`config.mk`:
```
export PLATFORM = ihp-sg13g2
export DESIGN_NAME = xc_aessub_seq_flat
export DESIGN_NICKNAME = d
export VERILOG_FILES = /design/src/rtl/xc_aessub_seq_pkg.sv /design/src/rtl/xc_aessub_seq_if.sv /design/src/rtl/xc_aessub_sbox.sv /design/src/rtl/xc_aessub_seq.sv /design/src/flat_wrapper.sv
export SDC_FILE = /design/constraint.sdc
export NUM_CORES = 1
export LEC_CHECK = 0
export BUFFER_PORTS_ARGS = -buffer_cell sg13g2_buf_2
export CORE_ASPECT_RATIO = 1.1
export CORE_MARGIN = 25
export CORE_UTILIZATION = 30
export CTS_BUF_LIST = sg13g2_buf_4 sg13g2_buf_8
export CTS_CLUSTER_DIAMETER = 120
export DETAILED_ROUTE_END_ITERATION = 10
export GPL_TIMING_DRIVEN = 0
export PLACE_DENSITY = 0.52
export REMOVE_ABC_BUFFERS = 1
export SYNTH_ARGS = -nofsm -noshare
export SYNTH_HDL_FRONTEND = slang
export SYNTH_HIERARCHICAL = 1
export SYNTH_SLANG_ARGS = --single-unit
```
`constraint.sdc`:
```
create_clock -name clock -period 23.1 [get_ports clock]
set_input_delay 2.31 -clock clock [delete_from_list [all_inputs] [get_ports clock]]
set_output_delay 2.31 -clock clock [all_outputs]
set_load 0.1 [all_outputs]
```
`src/rtl/xc_aessub_seq_pkg.sv`:
```
// Shared AES definitions for the xc_aes* units: FSM encodings, field constants,
// operand lane mapping and GF(2^8) helper functions.
package xc_aes_defs;

    typedef enum logic [1:0] {
        ST_IDLE = 2'd0,
        ST_RUN  = 2'd1,
        ST_DONE = 2'd2
    } state_t;

    localparam logic [7:0] AES_POLY     = 8'h1b;
    localparam logic [7:0] AFFINE_C     = 8'h63;
    localparam logic [7:0] INV_AFFINE_C = 8'h05;
    localparam int         LANE_W       = 8;
    // Lanes 0-1 come from rs1, lanes 2-3 from rs2, at their natural bit positions.
    localparam int         RS1_LANES    = 2;

    function automatic logic [7:0] lane_byte(input logic [31:0] rs1, input logic [31:0] rs2,
                                             input int lane);
        return (lane < RS1_LANES) ? rs1[lane*LANE_W +: LANE_W] : rs2[lane*LANE_W +: LANE_W];
    endfunction

    function automatic logic [7:0] rotl8(input logic [7:0] x, input int n);
        logic [7:0] r;
        for (int i = 0; i < 8; i++) begin
            r[i] = x[(i + 8 - n) % 8];
        end
        return r;
    endfunction

    function automatic logic [7:0] gf_mul(input logic [7:0] a, input logic [7:0] b);
        logic [7:0] p;
        logic [7:0] x;
        p = '0;
        x = a;
        for (int i = 0; i < 8; i++) begin
            if (b[i]) p = p ^ x;
            x = {x[6:0], 1'b0} ^ (x[7] ? AES_POLY : 8'h00);
        end
        return p;
    endfunction

    // x^254 is the multiplicative inverse for x != 0 and yields 0 for x == 0.
    function automatic logic [7:0] gf_inv(input logic [7:0] x);
        logic [7:0] x2, x3, x6, x12, x15, x30, x60, x120, x240, x252;
        x2   = gf_mul(x, x);
        x3   = gf_mul(x2, x);
        x6   = gf_mul(x3, x3);
        x12  = gf_mul(x6, x6);
        x15  = gf_mul(x12, x3);
        x30  = gf_mul(x15, x15);
        x60  = gf_mul(x30, x30);
        x120 = gf_mul(x60, x60);
        x240 = gf_mul(x120, x120);
        x252 = gf_mul(x240, x12);
        return gf_mul(x252, x2);
    endfunction

    function automatic logic [7:0] affine(input logic [7:0] x);
        return x ^ rotl8(x, 1) ^ rotl8(x, 2) ^ rotl8(x, 3) ^ rotl8(x, 4) ^ AFFINE_C;
    endfunction

    function automatic logic [7:0] inv_affine(input logic [7:0] x);
        return rotl8(x, 1) ^ rotl8(x, 3) ^ rotl8(x, 6) ^ INV_AFFINE_C;
    endfunction

endpackage

```
`src/rtl/xc_aessub_seq_if.sv`:
```
// Core <-> SubBytes unit handshake bundle: hold-until-ready request, gated result.
interface xc_aessub_seq_if;
    logic        valid;
    logic [31:0] rs1;
    logic [31:0] rs2;
    logic        enc;
    logic        ready;
    logic [31:0] result;

    modport master (output valid, rs1, rs2, enc, input ready, result);
    modport slave  (input valid, rs1, rs2, enc, output ready, result);
endinterface

```
`src/rtl/xc_aessub_sbox.sv`:
```
// Combinational AES S-box: enc=1 forward (GF inverse then affine), enc=0 inverse.
module xc_aessub_sbox
    import xc_aes_defs::*;
(
    input  logic [7:0] byte_val,
    input  logic       enc,
    output logic [7:0] sub_val
);
    logic [7:0] inv_in;
    logic [7:0] inv_out;

    // The GF inverse is shared by both directions; only the affine step moves.
    always_comb begin
        inv_in  = enc ? byte_val : inv_affine(byte_val);
        inv_out = gf_inv(inv_in);
        sub_val = enc ? affine(inv_out) : inv_out;
    end
endmodule

```
`src/rtl/xc_aessub_seq.sv`:
```
// AES SubBytes/InvSubBytes unit, one shared S-box, one byte per cycle.
// Define XC_AESSUB_PARALLEL_EN for the four-S-box single-cycle combinational build.
module xc_aessub_seq
    import xc_aes_defs::*;
#(
    parameter int NBYTES = 4
) (
    input  logic          clock,
    input  logic          reset,
    xc_aessub_seq_if.slave bus
);
`ifdef XC_AESSUB_PARALLEL_EN
    logic [31:0] sub_word;
    logic        unused_clk_rst;

    assign unused_clk_rst = clock ^ reset;

    for (genvar gi = 0; gi < NBYTES; gi++) begin : g_sbox
        xc_aessub_sbox u_sbox (
            .byte_val (lane_byte(bus.rs1, bus.rs2, gi)),
            .enc      (bus.enc),
            .sub_val  (sub_word[gi*LANE_W +: LANE_W])
        );
    end

    assign bus.ready  = bus.valid;
    assign bus.result = sub_word & {32{bus.valid}};
`else
    localparam int                CNT_W    = $clog2(NBYTES);
    localparam logic [CNT_W-1:0]  CNT_LAST = CNT_W'(NBYTES - 1);

    state_t                       state_reg;
    logic [CNT_W-1:0]             cnt_reg;
    logic [NBYTES-1:0][7:0]       lane_reg;
    logic                         enc_reg;
    logic [31:0]                  result_reg;
    logic                         ready_reg;
    logic [7:0]                   sbox_out;

    xc_aessub_sbox u_sbox (
        .byte_val (lane_reg[cnt_reg]),
        .enc      (enc_reg),
        .sub_val  (sbox_out)
    );

    // Dropping valid in RUN or DONE aborts and discards the partial result.
    always_ff @(posedge clock) begin
        if (reset) begin
            state_reg  <= ST_IDLE;
            cnt_reg    <= '0;
            lane_reg   <= '0;
            enc_reg    <= 1'b0;
            result_reg <= '0;
            ready_reg  <= 1'b0;
        end else begin
            ready_reg <= 1'b0;
            case (state_reg)
                ST_IDLE: begin
                    if (bus.valid) begin
                        for (int k = 0; k < NBYTES; k++) begin
                            lane_reg[k] <= lane_byte(bus.rs1, bus.rs2, k);
                        end
                        enc_reg    <= bus.enc;
                        result_reg <= '0;
                        cnt_reg    <= '0;
                        state_reg  <= ST_RUN;
                    end
                end
                ST_RUN: begin
                    if (!bus.valid) begin
                        cnt_reg    <= '0;
                        result_reg <= '0;
                        state_reg  <= ST_IDLE;
                    end else begin
                        result_reg[{cnt_reg, 3'b000} +: LANE_W] <= sbox_out;
                        if (cnt_reg == CNT_LAST) begin
                            state_reg <= ST_DONE;
                        end else begin
                            cnt_reg <= cnt_reg + CNT_W'(1);
                        end
                    end
                end
                ST_DONE: begin
                    cnt_reg   <= '0;
                    state_reg <= ST_IDLE;
                    if (bus.valid) begin
                        ready_reg <= 1'b1;
                    end else begin
                        result_reg <= '0;
                    end
                end
                default: begin
                    state_reg <= ST_IDLE;
                end
            endcase
        end
    end

    assign bus.ready  = ready_reg;
    assign bus.result = result_reg & {32{ready_reg}};
`endif
endmodule

```
`src/flat_wrapper.sv`:
```
// flat-port wrapper written by rule: the top's interface ports become plain ports
module xc_aessub_seq_flat import xc_aes_defs::*;
#(
    parameter int NBYTES = 4
)
  (clock, reset, bus_valid, bus_rs1, bus_rs2, bus_enc, bus_ready, bus_result);
  xc_aessub_seq_if bus_i ();
  input  logic clock;
  input  logic reset;
  input wire logic [$bits(bus_i.valid)-1:0] bus_valid;
  input wire logic [$bits(bus_i.rs1)-1:0] bus_rs1;
  input wire logic [$bits(bus_i.rs2)-1:0] bus_rs2;
  input wire logic [$bits(bus_i.enc)-1:0] bus_enc;
  output wire logic [$bits(bus_i.ready)-1:0] bus_ready;
  output wire logic [$bits(bus_i.result)-1:0] bus_result;
  assign bus_i.valid = bus_valid;
  assign bus_i.rs1 = bus_rs1;
  assign bus_i.rs2 = bus_rs2;
  assign bus_i.enc = bus_enc;
  assign bus_ready = bus_i.ready;
  assign bus_result = bus_i.result;
  xc_aessub_seq #(.NBYTES(NBYTES)) u_core (.clock(clock), .reset(reset), .bus(bus_i));
endmodule
```
==> key figures <==
Detailed routing
  • Post-route ant nets: 0
  • Initial DRC count: 1538
  • Overall routed net length: 88.8 mm
  • Drt drc: 0
  • Vias: 19400
  • Via/cell ratio: 6.83
  • Drt wl/cell: 31.3 um
  • TritonRoute pass-1 iters: 5

Timing
  • Relative max-transition margin: 71.0%
  • Period minus WS final: 16.86 ns
  • Number of setup violations in the final report: 0
  • Setup TNS: 0 ns
  • Setup repair after global routing missed its margin: no
  • Number of max-slew violations in the final report: 0
  • Share of the cycle needed by the critical path after routing: 73.0%
  • Pins over their fanout limit: 1
  • Max Clock Skew: 0.00958 ns
  • Worst path setup slack after routing: 6.24 ns
  • Number of hold violations in the final report: 0
  • Max Clock Freq: 59.3 MHz
  • Worst hold slack: 0.309 ns
  • Worst Max-Slew Pin Slew: 0.727 ns

Logic synthesis
  • Main flop type after synthesis: sg13g2_dfrbpq_1
  • Synthesized instance count: 2715
  • Summed instance area of the synthesized netlist: 33100 um2
  • Largest cells by area after synthesis: sg13g2_xnor2_1 15%, sg13g2_dfrbpq_1 10%, sg13g2_o21ai_1 6.4%
  • Share of synthesized area occupied by flip-flops and latches: 10.4%
  • Cell type with the largest total area after synthesis: sg13g2_xnor2_1
  • Yosys reg bits: 70
  • Area share of the leading cell type in the synthesized netlist: 14.9%
  • Mean cell area of the mapped netlist: 12.2 um2
  • Yosys Warn Count: 5
  • Number of different library cells in the post-synthesis netlist: 47

Place
  • Final HPWL from detailed placement: 72.5 mm
  • Routability congestion estimate: 0.478
  • Worst slack after detailed placement: 6.53 ns
  • Port buffer count: 68

GRT
  • Maximum number of pins on one net before global-route repair: 17
  • Overflow after GRT: 0
  • Global-route usage over all layers: 7.67%
  • Number of global-route vias before repair: 18900
  • Wire length of the first global-routing pass: 134 mm
  • Antenna violations before repair: 0

Critical path
  • Arrival @ worst endpoint: 16.96 ns
  • Startpoint Class: register
  • Launch instance of the worst register-to-register path: u_core/cnt_reg[0]
  • Launching instance or port of the critical path: u_core/cnt_reg[0]
  • Required arrival time at the worst endpoint: 23.21 ns
  • Kind of end point of the critical path: register
  • FF-to-FF setup slack: 6.24 ns
  • Slowest-stage cell, CP: sg13g2_nor4_1
  • Destination of the worst register-to-register timing path: u_core/result_reg[20]
  • Critical-path maximum fanout: 8
  • Worst Reg2Reg Path Length in Cells: 76
  • Critical path's largest stage delay: 0.56 ns
  • Capturing element of the worst setup path: u_core/result_reg[20]
  • Most frequent CP cell: sg13g2_xnor2_1
  • Type of the worst setup path: reg -> reg

Clock network
  • Post-CTS setup buffer count: 0
  • Number of clock sinks seen by CTS: 70
  • Clock-pin slew reported for the worst setup and hold paths after clock tree synthesis: 0.03 ns
  • Buffer cell driving the clock tree root: sg13g2_buf_8
  • Clock Path Buffers: 2
  • Clock tree from TritonCTS: built
  • Number of hold buffers added after CTS: 0
  • Source-to-sink clock delay at the later pin of the worst-skew pair: 0.23 ns
  • H-tree depth: 4
  • Resized Gates After CTS: 0
  • Clock buffers created by TritonCTS: 17

Hold path
  • Class of the tightest hold or removal check: reg -> reg

Final layout
  • Count of nets after finishing: 2894
  • Commonest non-fill, non-tap cells in the layout: 340 x sg13g2_xnor2_1, 315 x sg13g2_buf_1, 261 x sg13g2_nor2_1
  • Growth of design area from synthesis to finish: -4.03%
  • Share of post-route cells with drive strength above 1: 4.69%
  • Final standard cell utilization of the core: 29.2%
  • Fillers: 7662
  • Ant diodes: 0
  • Leading cell type in the layout, fill and taps excluded: sg13g2_xnor2_1

Die
  • IO Pins: 101
  • Die Wd: 367 um
  • Die Height: 398 um
  • Die ar.: 146000 um2
  • Number of tap instances: 0
  • Core Area: 109000 um2
  • Starting Density: 30.4%
  • Site row count: 91

Run status
  • Result of the run: finished with violations
  • Failing checks: fanout limit

Flow run
  • Max capacitance violation total: 0
-- how the worst min path moves through the flow --
stage	start	end	cells after the start
floorplan	u_core/lane_reg[10]	u_core/lane_reg[10]	2
global placement	u_core/lane_reg[3]	u_core/lane_reg[3]	2
detailed placement	u_core/lane_reg[3]	u_core/lane_reg[3]	2
CTS	u_core/lane_reg[12]	u_core/lane_reg[12]	2
global route	u_core/lane_reg[12]	u_core/lane_reg[12]	2
finish	u_core/lane_reg[23]	u_core/lane_reg[23]	2
-- Yosys cell counts (6+ instances only) --
library cell	number
sg13g2_nand4_1	64
sg13g2_nand2b_1	70
sg13g2_or2_1	27
sg13g2_and4_1	10
sg13g2_buf_1	92
sg13g2_nand2_1	219
sg13g2_a21oi_1	175
sg13g2_dfrbpq_1	70
sg13g2_xnor2_1	340
sg13g2_inv_1	59
sg13g2_or4_1	28
sg13g2_or3_1	27
sg13g2_nand3b_1	19
sg13g2_and3_2	6
sg13g2_mux4_1	10
sg13g2_buf_8	88
sg13g2_nor2b_1	23
sg13g2_buf_4	110
sg13g2_xor2_1	64
sg13g2_nand3_1	151
sg13g2_nor2_1	261
sg13g2_and2_1	78
sg13g2_a21o_1	85
sg13g2_mux2_1	76
sg13g2_nor3_1	51
sg13g2_buf_16	6
sg13g2_and3_1	20
sg13g2_buf_2	64
sg13g2_a221oi_1	65
sg13g2_o21ai_1	235
sg13g2_a22oi_1	57
sg13g2_nor4_1	22
sg13g2_nor3_2	11
-- metrics by stage --
stage	cells	cell area, um2
final	2834	31700
after detailed placement	2807	31300
after global placement	2492	29000
after CTS	2834	31700
after floorplan	2424	28400
after global routing	2834	31700
-- cell families (layout without fill, tap and decap cells) --
family / after synthesis / in the layout / share of synthesized area (%)
flip-flops: 70 / 70 / 10.4
AO/OA/AOI/OAI: 623 / 623 / 19.5
other: 1 / 70 / 0.0220
buffers and inverters: 423 / 473 / 16.8
multiplexers: 86 / 86 / 5.32
AND/OR/NAND/NOR: 1108 / 1108 / 30.2
XOR/XNOR: 404 / 404 / 17.7
-- worst max-delay path, delay by kind of cell (launching register included) --
kind,cells,cell delay (ns)
buf+inv,14,3.75
flops,1,0.23
xor+xnor,16,4.11
mux,4,0.98
simple gates,19,3.28
compound gates,23,4.35
-- cell type report --
type | count | area, um2 | share of cell area (%)
clock buffers | 17 | 401 | 1.26
multi-input cells | 2221 | 24100 | 75.9
tie cells | 70 | 508 | 1.60
inverters | 63 | 365 | 1.15
clock inverters | 10 | 54.4 | 0.172
repair buffers | 383 | 2900 | 9.15
flip-flops and latches | 70 | 3430 | 10.8
-- layer usage --
layer | global-route usage [%] | routed length [um]
Metal5 | 0.0211 | 206
Metal4 | 0.0969 | 4870
Metal3 | 12.5 | 39700
Metal2 | 18.6 | 44100
Power is left out: the tool's default activity adds up to more than one toggle a clock period on the data nets, which glitch-free logic cannot reach.
